## src/rtl/clock_div_pkg.sv

```systemverilog
// ---------------------------------------------------------------------------
// clock_div_pkg
// Shared defaults for the synchronous decade prescaler, plus a helper that
// returns the period of a stage's TICK strobe in enabled master-clock cycles.
// ---------------------------------------------------------------------------
package clock_div_pkg;

  localparam int DEFAULT_DIV    = 10;
  localparam int DEFAULT_STAGES = 7;

  // Enabled master cycles between two TICK pulses of stage k.
  function automatic int stage_period(input int k, input int div);
    return div ** (k + 1);
  endfunction

endpackage : clock_div_pkg

```

## src/rtl/prescaler_stage.sv

```systemverilog
// ---------------------------------------------------------------------------
// prescaler_stage
// One divide-by-DIV stage of the synchronous prescaler cascade. The counter
// advances only on cycles where EN_IN is high, so every stage runs off the
// master clock and no derived clock is ever used as a clock.
//
// Ports:
//   CLOCK    in   master clock, rising edge
//   RESET_N  in   asynchronous active-low reset
//   SYNC_CLR in   synchronous clear of counter and outputs (beats EN_IN)
//   EN_IN    in   single-cycle advance enable from the previous stage
//   CARRY    out  combinational: EN_IN high while the counter sits at DIV-1
//   TICK     out  registered CARRY, one cycle wide
//   CLK_OUT  out  registered square wave, high while count >= (DIV+1)/2
// ---------------------------------------------------------------------------
module prescaler_stage
  import clock_div_pkg::*;
#(
  parameter int DIV = DEFAULT_DIV
) (
  input  logic CLOCK,
  input  logic RESET_N,
  input  logic SYNC_CLR,
  input  logic EN_IN,
  output logic CARRY,
  output logic TICK,
  output logic CLK_OUT
);

  localparam int                 CNT_W     = $clog2(DIV);
  localparam logic [CNT_W-1:0]   CNT_MAX   = CNT_W'(DIV - 1);
  // Low for (DIV+1)/2 counts, high for the remaining DIV/2 counts.
  localparam logic [CNT_W-1:0]   HIGH_FROM = CNT_W'((DIV + 1) / 2);

  logic [CNT_W-1:0] cnt_q, cnt_d;
  logic             tick_q;
  logic             clk_q;

  assign CARRY = EN_IN && (cnt_q == CNT_MAX);

  always_comb begin
    cnt_d = cnt_q;
    if (EN_IN) begin
      cnt_d = (cnt_q == CNT_MAX) ? '0 : cnt_q + CNT_W'(1);
    end
  end

  // NOTE: every state flop gets an explicit reset value and is written with
  // non-blocking assignments so all flops sample pre-edge values together.
  always_ff @(posedge CLOCK or negedge RESET_N) begin
    if (!RESET_N) begin
      cnt_q  <= '0;
      tick_q <= 1'b0;
      clk_q  <= 1'b0;
    end else if (SYNC_CLR) begin
      cnt_q  <= '0;
      tick_q <= 1'b0;
      clk_q  <= 1'b0;
    end else begin
      cnt_q  <= cnt_d;
      tick_q <= CARRY;
      // Sampled from the pre-edge count, so CLK_OUT lags the count by a cycle
      // and simply holds while the stage is not enabled.
      clk_q  <= (cnt_q >= HIGH_FROM);
    end
  end

  assign TICK    = tick_q;
  assign CLK_OUT = clk_q;

endmodule : prescaler_stage

```

## src/rtl/decade_prescaler.sv

```systemverilog
// ---------------------------------------------------------------------------
// decade_prescaler
// Fully synchronous cascade of NUM_STAGES divide-by-DIV stages on a single
// master clock. Stage k advances on the carry of stage k-1, so TICK[k] is a
// one-cycle clock-enable every DIV^(k+1) enabled cycles and CLK_OUT[k] a
// near-50% square wave with the same period.
//
// Ports:
//   CLOCK     in   master clock, rising edge
//   RESET_N   in   asynchronous active-low reset
//   ENABLE    in   count enable for stage 0; low freezes the whole chain
//   SYNC_CLR  in   synchronous clear of all stages, priority over ENABLE
//   TICK      out  [NUM_STAGES] per-stage one-cycle strobes
//   CLK_OUT   out  [NUM_STAGES] per-stage square waves
// Optional (macro DECADE_PRESCALER_RATE_SEL_EN):
//   RATE_SEL  in   [$clog2(NUM_STAGES)] stage selector
//   TICK_SEL  out  TICK[RATE_SEL] delayed one cycle, 0 if out of range
//   CLK_SEL   out  CLK_OUT[RATE_SEL] delayed one cycle, 0 if out of range
// ---------------------------------------------------------------------------
module decade_prescaler
  import clock_div_pkg::*;
#(
  parameter int NUM_STAGES = DEFAULT_STAGES,
  parameter int DIV        = DEFAULT_DIV
) (
  input  logic                  CLOCK,
  input  logic                  RESET_N,
  input  logic                  ENABLE,
  input  logic                  SYNC_CLR,
  output logic [NUM_STAGES-1:0] TICK,
  output logic [NUM_STAGES-1:0] CLK_OUT
`ifdef DECADE_PRESCALER_RATE_SEL_EN
  ,
  input  logic [$clog2(NUM_STAGES)-1:0] RATE_SEL,
  output logic                          TICK_SEL,
  output logic                          CLK_SEL
`endif
);

  logic [NUM_STAGES-1:0] en_w;
  logic [NUM_STAGES-1:0] carry_w;
  logic [NUM_STAGES-1:0] tick_w;
  logic [NUM_STAGES-1:0] clk_w;

  for (genvar k = 0; k < NUM_STAGES; k++) begin : g_stage
    if (k == 0) begin : g_first
      assign en_w[k] = ENABLE;
    end else begin : g_next
      assign en_w[k] = carry_w[k-1];
    end

    prescaler_stage #(
      .DIV (DIV)
    ) u_stage (
      .CLOCK   (CLOCK),
      .RESET_N (RESET_N),
      .SYNC_CLR(SYNC_CLR),
      .EN_IN   (en_w[k]),
      .CARRY   (carry_w[k]),
      .TICK    (tick_w[k]),
      .CLK_OUT (clk_w[k])
    );
  end

  // The last stage's carry has no consumer.
  logic unused_last_carry;
  assign unused_last_carry = carry_w[NUM_STAGES-1];

  assign TICK    = tick_w;
  assign CLK_OUT = clk_w;

`ifdef DECADE_PRESCALER_RATE_SEL_EN
  logic sel_ok;
  logic tick_sel_d, tick_sel_q;
  logic clk_sel_d,  clk_sel_q;

  always_comb begin
    sel_ok     = (32'(RATE_SEL) < NUM_STAGES);
    tick_sel_d = 1'b0;
    clk_sel_d  = 1'b0;
    if (sel_ok) begin
      tick_sel_d = tick_w[RATE_SEL];
      clk_sel_d  = clk_w[RATE_SEL];
    end
  end

  // Plain registered copies; a RATE_SEL change may cut a pulse or level short.
  always_ff @(posedge CLOCK or negedge RESET_N) begin
    if (!RESET_N) begin
      tick_sel_q <= 1'b0;
      clk_sel_q  <= 1'b0;
    end else begin
      tick_sel_q <= tick_sel_d;
      clk_sel_q  <= clk_sel_d;
    end
  end

  assign TICK_SEL = tick_sel_q;
  assign CLK_SEL  = clk_sel_q;
`else
  // Rate selector not built: only the raw TICK/CLK_OUT vectors are exported.
`endif

endmodule : decade_prescaler
```

## config.mk

```make
export PLATFORM = ihp-sg13g2
export DESIGN_NAME = decade_prescaler
export DESIGN_NICKNAME = d
export VERILOG_FILES = /design/src/rtl/clock_div_pkg.sv /design/src/rtl/prescaler_stage.sv /design/src/rtl/decade_prescaler.sv
export SDC_FILE = /design/constraint.sdc
export NUM_CORES = 1
export LEC_CHECK = 0
export BUFFER_PORTS_ARGS = -buffer_cell sg13g2_buf_2
export CORE_UTILIZATION = 60
export DETAILED_ROUTE_END_ITERATION = 6
export PLACE_DENSITY = 0.83
export SYNTH_ARGS = -nofsm -noshare
export SYNTH_HDL_FRONTEND = slang
export SYNTH_HIERARCHICAL = 1
export SYNTH_SLANG_ARGS = --single-unit
```

## constraint.sdc

```tcl
create_clock -name CLOCK -period 3.6 [get_ports CLOCK]
set_input_delay 0.18 -clock CLOCK [delete_from_list [all_inputs] [get_ports CLOCK]]
set_output_delay 0.18 -clock CLOCK [all_outputs]
set_load 0.05 [all_outputs]
```

==> results.sh, run 1 <==
export IMPL_status="completed"
export IMPL_core_area_um2=5840
export IMPL_gp_congestion=0.468
export IMPL_synth_area_leader_cell="dfrbpq_1"
export IMPL_final_util_pct=69.4
export IMPL_worst_setup_path_type="reg -> reg"
export IMPL_routed_wl_mm=5.03
export IMPL_post_cts_setup_buffers=0
export IMPL_fp_row_count=20
export IMPL_final_cell_area_um2=4050
export IMPL_hpwl_mm=3.85
export IMPL_fin_crit_sh_pct=74.4
export IMPL_placed_area_um2=3890
export IMPL_whs_ps=130
export IMPL_die_area_um2=12700
export IMPL_final_antenna_net_count=0
export IMPL_grt_max_degree=9
export IMPL_synth_fp_nets=196
export IMPL_tapCellCount=0
export IMPL_grt_overflow_total=0
export IMPL_hp_class="in -> reg"
export IMPL_skew_ps=5.08
export IMPL_yosysMostFrequentCell="dfrbpq_1"
export IMPL_antenna_found_initial=0
export IMPL_cts_max_level=3
export IMPL_synthesis_instances=192
export IMPL_metal4_usage_pct=0
export IMPL_vias_per_cell=5.98
export IMPL_initial_core_util_pct=62.2
export IMPL_cp_end_kind="flip-flop"
export IMPL_p_per_area_nw_per_um2=210
export IMPL_ys_top_cells_by_count="dfrbpq_1 (42), nor2b_1 (29), o21ai_1 (21), a21oi_1 (15), nor2_1 (14)"
export IMPL_use_metal3_pct=8.14
export IMPL_crit_required_ps=3690
export IMPL_max_slew_margin_rel_pct=90.3
export IMPL_clock_path_buffers=2
export IMPL_fin_nets=238
export IMPL_power_leakage_uw=0.132
export IMPL_drv_slew=0
export IMPL_pre_cts_slack_ps=936
export IMPL_die_width_um=113
export IMPL_final_min_clock_period_ps=2680
export IMPL_vdd_ir_drop_max_mv=1.11
export IMPL_drc_errors=0
export IMPL_io_pins=18
export IMPL_root_buffer="buf_4"
export IMPL_cts_tree="built"
export IMPL_synth_top_area_share_pct=56.6
export IMPL_clkLatencyLatePin_ps=220
export IMPL_hold_viol=0
export IMPL_grt_pass1_vias=1419
export IMPL_path_clk_slew_ps=40
export IMPL_clock_fmax_mhz=373
export IMPL_drv_cap=0
export IMPL_postCtsResizedCells=0
export IMPL_startpoint_type="flip-flop"
export IMPL_antenna_cells=0
export IMPL_cts_buffers=9
export IMPL_syn_area_um2=3630
export IMPL_grt_usage_pct=5.81
export IMPL_use_metal2_pct=16.1
export IMPL_area_growth_syn_to_layout_pct=11.5
export IMPL_ys_types=20
export IMPL_avgSynthCellArea_um2=18.9
export IMPL_synth_area_top_cells="dfrbpq_1 (57%), nor2b_1 (7.2%), o21ai_1 (5.2%), a21oi_1 (3.7%), nor4_2 (3.6%)"
export IMPL_clock_sinks=42
export IMPL_grt_pass1_wl_mm=8.29
export IMPL_drive_gt1_share_pct=22.3
export IMPL_yosysWarnings=10
export IMPL_synth_seq_cells=42
export IMPL_synth_flop_cell="dfrbpq_1"
export IMPL_drv_fanout=0
export IMPL_drtIter0Drc=71
export IMPL_firstDrtPassIters=4
export IMPL_io_buffers=17
export IMPL_ys_seq_area_share_pct=56.6
export IMPL_busiest_layer="Metal2"
export IMPL_finalSetupViolCount=0
export IMPL_hold_buffers=0
export IMPL_die_h_um=113
export IMPL_setup_tns_ps=0
export IMPL_rsz0062_at_grt="false"
export IMPL_wl_per_cell_um=21.1
export IMPL_worst_slew_pin_slew_ps=242
export IMPL_vias=1424
export IMPL_critPathMaxFanout=5
export IMPL_crit_arrival_ps=2770
export IMPL_worst_slack_ps=920
-- final timing paths --
kind	from	endpoint	slack (ps)	cells past startpoint
max reg2reg	g_stage[0].u_stage/cnt_q[2]	g_stage[6].u_stage/cnt_q[1]	920	15
min reg2reg	g_stage[2].u_stage/cnt_q[3]	g_stage[2].u_stage/CLK_OUT	340	2
min	SYNC_CLR	g_stage[0].u_stage/cnt_q[0]	130	2
max	g_stage[0].u_stage/cnt_q[2]	g_stage[6].u_stage/cnt_q[1]	920	15
min in group asynchronous	RESET_N	g_stage[1].u_stage/cnt_q[2]	170	1
max in group asynchronous	RESET_N	g_stage[4].u_stage/cnt_q[1]	2740	4
-- logic make-up after synthesis --
family                 share of synthesized area, %
XOR/XNOR                                       5.59
AO/OA/AOI/OAI                                  8.99
buffers and inverters                          1.35
AND/OR/NAND/NOR                                24.5
multiplexers                                   3.00
flip-flops                                     56.6
-- cell usage in the layout (no fill, tap or decap), drive strengths merged --
cell / Yosys / layout
a21oi: 15 / 15
xnor2: 7 / 7
dfrbpq: 42 / 42
buf: 0 / 40
and2: 1 / 1
mux2: 6 / 6
nor3: 1 / 1
nor4: 6 / 6
o21ai: 21 / 21
nor2: 14 / 14
nor2b: 29 / 29
or3: 6 / 6
nand2: 14 / 14
nand3: 7 / 7
nand3b: 1 / 1
xor2: 7 / 7
nand2b: 8 / 8
inv: 7 / 13
-- state kept, by name, indices dropped and copies added (netlist names) --
| register | cells |
|---|---|
| g_stage.u_stage/CLK_OUT | 7 |
| g_stage.u_stage/TICK | 7 |
| g_stage.u_stage/cnt_q | 28 |
-- metrics by stage --
step | total power (uW) | cells
detailed placement | 661 | 223
global route | 874 | 238
global placement | 660 | 223
finish | 851 | 238
CTS | 856 | 238
floorplan | 647 | 192
-- critical path: stages (launching register included) --
cell	delay (ps)
dfrbpq_1	220
nand2b_2	130
nor3_2	170
nand2_2	120
nor4_2	190
nand2_2	130
nor4_2	190
nand2_2	130
nor4_2	200
nand2_2	130
nor4_2	200
nand2_2	120
nor4_2	210
nand2_2	140
or3_2	200
a21oi_1	70
-- power breakdown --
part,internal (uW),switching [uW]
combinational,6.77,12.8
clock,96.7,101
sequential,632,2.06
-- routing by layer --
| metal | vias up | wire length, um |
|---|---|---|
| Metal3 | 28 | 2000 |
| Metal5 | - | 0 |
| Metal2 | 620 | 2960 |
| Metal4 | 0 | 80 |
| Metal1 | 776 | - |
-- layout make-up --
type                       instances  area (um^2)
sequential                        42         2060
multi-input combinational        143         1530
clock inverter                     6         32.7
fill                             267         1790
clock buffer                       9          131
inverter                           7         49.0
timing repair buffer              31          256
Power figures use the tool's default switching activity.
==> run 2: changes to the inputs <==
- ABC_AREA: default -> 1
- CORE_UTILIZATION: 60 -> 53
- PLACE_DENSITY: 0.83 -> 0.77
- clock period: 3.6 -> 2.4 ns (I/O delays scaled with it)
==> run 2 against run 1 <==
Net effect: critical path depth increased by 3; clock power increased by 54%; sequential share of layout area decreased by 1.7 points; combinational power increased to 3.5 times the previous value; wire length increased by 4.0%; global-route usage decreased by 0.13 points.
==> results.sh, run 2 <==
export IMPL_worst_slew_pin_slew_ps=216
export IMPL_setup_tns_ps=0
export IMPL_clock_fmax_mhz=511
export IMPL_pwr_share_seq_pct=72.6
export IMPL_ys_seq_area_share_pct=54.2
export IMPL_placed_area_um2=4030
export IMPL_final_cell_area_um2=4200
export IMPL_initial_core_util_pct=54.4
export IMPL_synthesis_instances=245
export IMPL_die_width_um=120
export IMPL_fin_nets=288
export IMPL_synth_flop_cell="dfrbpq_1"
export IMPL_crit_buf_inv=2
export IMPL_avgSynthCellArea_um2=15.5
export IMPL_post_cts_setup_buffers=0
export IMPL_yosysWarnings=10
export IMPL_vias_per_cell=5.59
export IMPL_cp_end_kind="flip-flop"
export IMPL_synth_area_top_cells="dfrbpq_1 (54%), nand2_1 (6.7%), a21oi_1 (6.7%), nand2_2 (5.7%), inv_1 (5.0%)"
export IMPL_p_int_uw=1140
export IMPL_synth_seq_cells=42
export IMPL_root_buffer="buf_4"
export IMPL_ys_types=15
export IMPL_vdd_ir_drop_max_mv=2.07
export IMPL_tapCellCount=0
export IMPL_postCtsResizedCells=0
export IMPL_die_h_um=120
export IMPL_cts_tree="built"
export IMPL_pre_cts_slack_ps=479
export IMPL_clkLatencyLatePin_ps=220
export IMPL_grt_pass1_vias=1602
export IMPL_drc_errors=0
export IMPL_grt_overflow_total=0
export IMPL_largest_register_ffs=28
export IMPL_clock_sinks=42
export IMPL_hpwl_mm=4.04
export IMPL_skew_ps=4.91
export IMPL_crit_arrival_ps=2060
export IMPL_grt_pass1_wl_mm=9.27
export IMPL_syn_area_um2=3800
export IMPL_mostFrequentLayoutCells="dfrbpq_1 (42), inv_1 (41), nand2_1 (35)"
export IMPL_regArea_um2=2060
export IMPL_final_min_clock_period_ps=1960
export IMPL_ys_top_cells_by_count="dfrbpq_1 (42), inv_1 (35), nand2_1 (35), a21oi_1 (28), nor3_1 (21)"
export IMPL_hold_buffers=0
export IMPL_cts_max_level=3
export IMPL_clock_power_share_pct=22.3
export IMPL_hp_class="in -> reg"
export IMPL_critPathMaxFanout=5
export IMPL_p_comb_share_pct=5.1
export IMPL_rsz0062_at_grt="false"
export IMPL_io_buffers=17
export IMPL_core_area_um2=6990
export IMPL_grt_max_degree=9
export IMPL_max_stage_delay_ps=220
export IMPL_status="completed"
export IMPL_antenna_found_initial=0
export IMPL_grt_usage_pct=5.68
export IMPL_wl_per_cell_um=18.2
export IMPL_synth_fp_nets=249
export IMPL_nFillCells=369
export IMPL_final_common_cell="dfrbpq_1"
export IMPL_hold_viol=0
export IMPL_startpoint_type="flip-flop"
export IMPL_largest_register="g_stage.u_stage/cnt_q"
export IMPL_multi_input_area_um2=1540
export IMPL_cts_buffers=9
export IMPL_synth_area_leader_cell="dfrbpq_1"
export IMPL_p_per_area_nw_per_um2=324
export IMPL_crit_required_ps=2500
export IMPL_switching_share_pct=16.1
export IMPL_max_slew_margin_rel_pct=91.4
export IMPL_area_growth_syn_to_layout_pct=10.5
export IMPL_fp_row_count=22
export IMPL_cp_top_family="simple AND/OR/NAND/NOR gates"
export IMPL_synth_top_area_share_pct=54.2
export IMPL_vias=1611
export IMPL_crit_path_cell_trace="inv_4, nand3_1, nor2_2, nand2_2, nor2_2, nand2_2, nor2_2, nand2_2, nor2_2, nand2_2, nor2_2, nand2_2, nor2_2, inv_1, nand2_2, nand2_1, xor2_1, nor2b_1"
export IMPL_drive_gt1_share_pct=21.2
export IMPL_path_clk_slew_ps=40
export IMPL_firstDrtPassIters=4
export IMPL_worst_slack_ps=444
export IMPL_drv_fanout=0
export IMPL_final_antenna_net_count=0
export IMPL_die_area_um2=14300
export IMPL_routed_wl_mm=5.23
export IMPL_drv_cap=0
export IMPL_worst_setup_path_type="reg -> reg"
export IMPL_drv_slew=0
export IMPL_drtIter0Drc=51
export IMPL_crit_path_top_delay_cell="dfrbpq_1"
export IMPL_p_sw_uw=219
export IMPL_antenna_cells=0
export IMPL_fin_crit_sh_pct=81.5
export IMPL_gp_congestion=0.436
export IMPL_power_leakage_uw=0.191
export IMPL_yosysMostFrequentCell="dfrbpq_1"
export IMPL_finalSetupViolCount=0
export IMPL_clock_path_buffers=2
export IMPL_io_pins=18
-- run 2: cell count changes after synthesis, sizes merged, moves of 8 or more --
| cell | delta |
|---|---|
| nand2 | +41 |
| inv | +29 |
| nor3 | +20 |
| o21ai | -14 |
| a21oi | +13 |
| nand2b | -8 |
| nor2b | -8 |
-- run 2: through the flow --
| step | power [uW] | utilization (%) | hold slack, ps | std cells |
|---|---|---|---|---|
| after detailed placement | 1070 | 57.7 | 268 | 273 |
| after CTS | 1370 | 60.1 | 28.9 | 288 |
| after global routing | 1410 | 60.1 | 18.1 | 288 |
| final | 1360 | 60.1 | 39.4 | 288 |
| after global placement | 1060 | 57.7 | 268 | 273 |
| after floorplan | 1040 | - | 173 | 245 |
-- run 2: metal layers --
metal / vias up / track usage (%) / wire length [um]
Metal1: 895 / - / -
Metal2: 691 / 15.8 / 2980
Metal3: 25 / 7.93 / 2110
Metal4: 0 / 0 / 136
Metal5: - / 0 / 0
-- run 2: power groups by stage --
stage / Combinational [uW] / Clock, uW / Sequential [uW]
after global routing: 77.9 / 340 / 988
after detailed placement: 69.5 / 0 / 998
after CTS: 70.2 / 313 / 986
final: 69.4 / 304 / 987
after global placement: 65.7 / 0 / 997
after floorplan: 39.9 / 0 / 997
-- run 2: worst paths after layout --
kind	startpoint	to	slack, ps	cells after the start
worst min register to register	g_stage[0].u_stage/cnt_q[2]	g_stage[0].u_stage/cnt_q[2]	320	2
worst max register to register	g_stage[0].u_stage/cnt_q[1]	g_stage[6].u_stage/cnt_q[1]	440	18
min in group asynchronous	RESET_N	g_stage[6].u_stage/CLK_OUT	130	1
worst min-delay path	SYNC_CLR	g_stage[6].u_stage/CLK_OUT	40	2
max in group asynchronous	RESET_N	g_stage[1].u_stage/CLK_OUT	1770	3
worst max-delay path	g_stage[0].u_stage/cnt_q[1]	g_stage[6].u_stage/cnt_q[1]	440	18
-- run 2: area by class of cell --
cell class	instances	area share, %
repair buffers	28	5.58
clock buffers	9	3.11
inverters	36	4.80
clock inverters	6	0.778
flip-flops and latches	42	49.0
multi-input cells	167	36.7
-- run 2: cell families after synthesis --
family	count (synthesis)	share of synthesized area, %
xor+xnor	7	2.67
flops	42	54.2
compound gates	35	8.36
buf+inv	36	5.30
simple gates	125	29.5
==> run 3: changes to the inputs <==
- CORE_UTILIZATION: 53 -> 59
- PLACE_DENSITY: 0.77 -> 0.82
- clock period: 2.4 -> 1.9 ns (I/O delays scaled with it)
==> run 3 against run 2 <==
Net effect: clock power rose by 26%; power rose by 27%; sequential share of layout area fell by 1.1 points; critical endpoint unchanged; final cell count rose by 4.2%; global-route usage rose by 0.44 points; largest cell class unchanged.
==> results.sh, run 3 (synthesized netlist as in run 2, its figures left out) <==
export IMPL_status="completed"
export IMPL_io_pins=18
export IMPL_clock_fmax_mhz=583
export IMPL_p_int_uw=1440
export IMPL_cts_max_level=3
export IMPL_antenna_found_initial=0
export IMPL_total_power_uw=1720
export IMPL_power_leakage_uw=0.131
export IMPL_worst_slew_pin_slew_ps=229
export IMPL_wl_metal3_mm=2.32
export IMPL_max_slew_margin_rel_pct=90.9
export IMPL_r2r_start="g_stage[0].u_stage/cnt_q[1]"
export IMPL_wirelength_metal2_mm=2.91
export IMPL_placed_area_um2=4060
export IMPL_drive_gt1_share_pct=20.7
export IMPL_area_growth_syn_to_layout_pct=13.0
export IMPL_max_stage_delay_ps=220
export IMPL_switching_share_pct=16.1
export IMPL_cts_buffers=9
export IMPL_fp_row_count=20
export IMPL_mostFrequentLayoutCells="inv_1 (41), dfrbpq_1 (41), nand2_1 (35)"
export IMPL_tapCellCount=0
export IMPL_die_area_um2=13300
export IMPL_p_comb_share_pct=5.3
export IMPL_p_per_area_nw_per_um2=401
export IMPL_nFillCells=275
export IMPL_worst_setup_path_type="reg -> reg"
export IMPL_core_area_um2=6020
export IMPL_grt_usage_pct=6.12
export IMPL_timing_critical_path_mode_cell="nor2_2"
export IMPL_final_antenna_net_count=0
export IMPL_vdd_ir_drop_max_mv=2.57
export IMPL_clkLatencyLatePin_ps=230
export IMPL_ff2ff_setup_slack_ps=190
export IMPL_cp_endpoint="g_stage[6].u_stage/cnt_q[1]"
export IMPL_rsz0062_at_grt="false"
export IMPL_numPlacedInstances=277
export IMPL_fin_cells=300
export IMPL_cp_top_family="simple AND/OR/NAND/NOR gates"
export IMPL_startpoint="g_stage[0].u_stage/cnt_q[1]"
export IMPL_root_buffer="buf_4"
export IMPL_critPathMaxFanout=4
export IMPL_crit_path_cell_trace="inv_4, nand3_1, nor2_2, nand2_2, nor2_2, nand2_2, nor2_2, nand2_2, nor2_2, nand2_2, nor2_2, nand2_2, nor2_2, buf_1, nand2_2, nor2_2, nor2_1, nor2b_1"
export IMPL_clock_path_buffers=2
export IMPL_path_depth=18
export IMPL_wl_per_cell_um=18.0
export IMPL_drv_fanout=0
export IMPL_clock_sinks=42
export IMPL_cp_end_kind="flip-flop"
export IMPL_crit_required_ps=2020
export IMPL_drtIter0Drc=100
export IMPL_setup_tns_ps=0
export IMPL_pwr_share_seq_pct=72.4
export IMPL_grt_overflow_total=0
export IMPL_io_buffers=17
export IMPL_crit_arrival_ps=1830
export IMPL_vias_per_cell=5.54
export IMPL_cts_tree="built"
export IMPL_finalSetupViolCount=0
export IMPL_vias=1663
export IMPL_antenna_cells=0
export IMPL_startpoint_type="flip-flop"
export IMPL_grt_pass1_wl_mm=9.35
export IMPL_skew_ps=4.97
export IMPL_initial_core_util_pct=63.1
export IMPL_fin_crit_sh_pct=90.2
export IMPL_drv_cap=0
export IMPL_drv_slew=0
export IMPL_hp_class="in -> reg"
export IMPL_p_sw_uw=278
export IMPL_path_clk_slew_ps=40
export IMPL_r2r_end="g_stage[6].u_stage/cnt_q[1]"
export IMPL_routed_wl_mm=5.41
export IMPL_wl_metal4_um=186
export IMPL_drc_errors=0
export IMPL_gp_congestion=0.465
export IMPL_crit_buf_inv=2
export IMPL_firstDrtPassIters=5
export IMPL_crit_path_top_delay_cell="dfrbpq_1"
export IMPL_grt_max_degree=9
export IMPL_final_cell_area_um2=4290
export IMPL_largest_register_ffs=28
export IMPL_grt_pass1_vias=1641
export IMPL_whs_ps=89.3
export IMPL_hold_viol=0
export IMPL_final_min_clock_period_ps=1710
export IMPL_reg2regPathDepth=18
export IMPL_die_h_um=115
export IMPL_clock_power_share_pct=22.3
export IMPL_largest_register="g_stage.u_stage/cnt_q"
export IMPL_fin_nets=300
export IMPL_hpwl_mm=3.97
export IMPL_die_width_um=115
-- run 3: cell count changes in the layout (fill, tap and decap cells not counted) --
cell and change:
buf_1 +11, dfrbpq_1 -1, dfrbpq_2 +1, dlygate4sd3_1 +1
-- run 3: power groups by stage --
stage                     sequential (uW)  combinational, uW  clock [uW]
after floorplan                      1260               50.4           0
after global placement               1260               83.3           0
after detailed placement             1260               89.1           0
after CTS                            1240               90.0         392
after global routing                 1250                103         427
final                                1250               91.1         384
-- run 3: stage by stage --
step,utilization [%],setup WS (ps)
final,71.3,186
after detailed placement,67.4,156
after CTS,70.2,136
after global placement,67.4,244
after global routing,71.3,3.52
after floorplan,-,193
-- run 3: timing repair --
action,4_1_cts,5_1_grt
endpoints found under the hold margin,0,1
hold buffers,0,1
gates resized for setup,0,1
endpoints found under the setup margin,0,4
setup buffers,0,7
-- run 3: area by class of cell --
class / instances / area (um^2) / share of cell area (%)
clock buffer: 9 / 131 / 3.04
inverter: 36 / 201 / 4.69
sequential: 42 / 2060 / 48.0
clock inverter: 6 / 32.7 / 0.760
timing repair buffer: 40 / 330 / 7.69
multi-input combinational: 167 / 1540 / 35.9
-- run 3: worst min-delay path: cells and delay by family --
family,cells,cell delay [ps]
AOI/OAI and AO/OA,1,80
buffers and inverters,1,70
and+or+nand+nor,1,40
-- run 3: how the worst min path moves through the flow --
stage                                             end     start  slack (ps)  cells past startpoint
after global placement     g_stage[4].u_stage/CLK_OUT  SYNC_CLR         260                      2
after floorplan            g_stage[0].u_stage/CLK_OUT  SYNC_CLR         150                      1
after global routing      g_stage[0].u_stage/cnt_q[2]    ENABLE          80                      3
after CTS                  g_stage[4].u_stage/CLK_OUT  SYNC_CLR          10                      2
final                     g_stage[0].u_stage/cnt_q[2]    ENABLE          90                      3
after detailed placement   g_stage[4].u_stage/CLK_OUT  SYNC_CLR         250                      2
-- run 3: per-layer routing --
metal / GRT usage (%) / up-vias / part of all wire (%)
Metal1: - / 915 / -
Metal2: 16.5 / 710 / 54
Metal3: 8.96 / 38 / 43
Metal4: 0 / 0 / 3.4
Metal5: 0 / - / 0
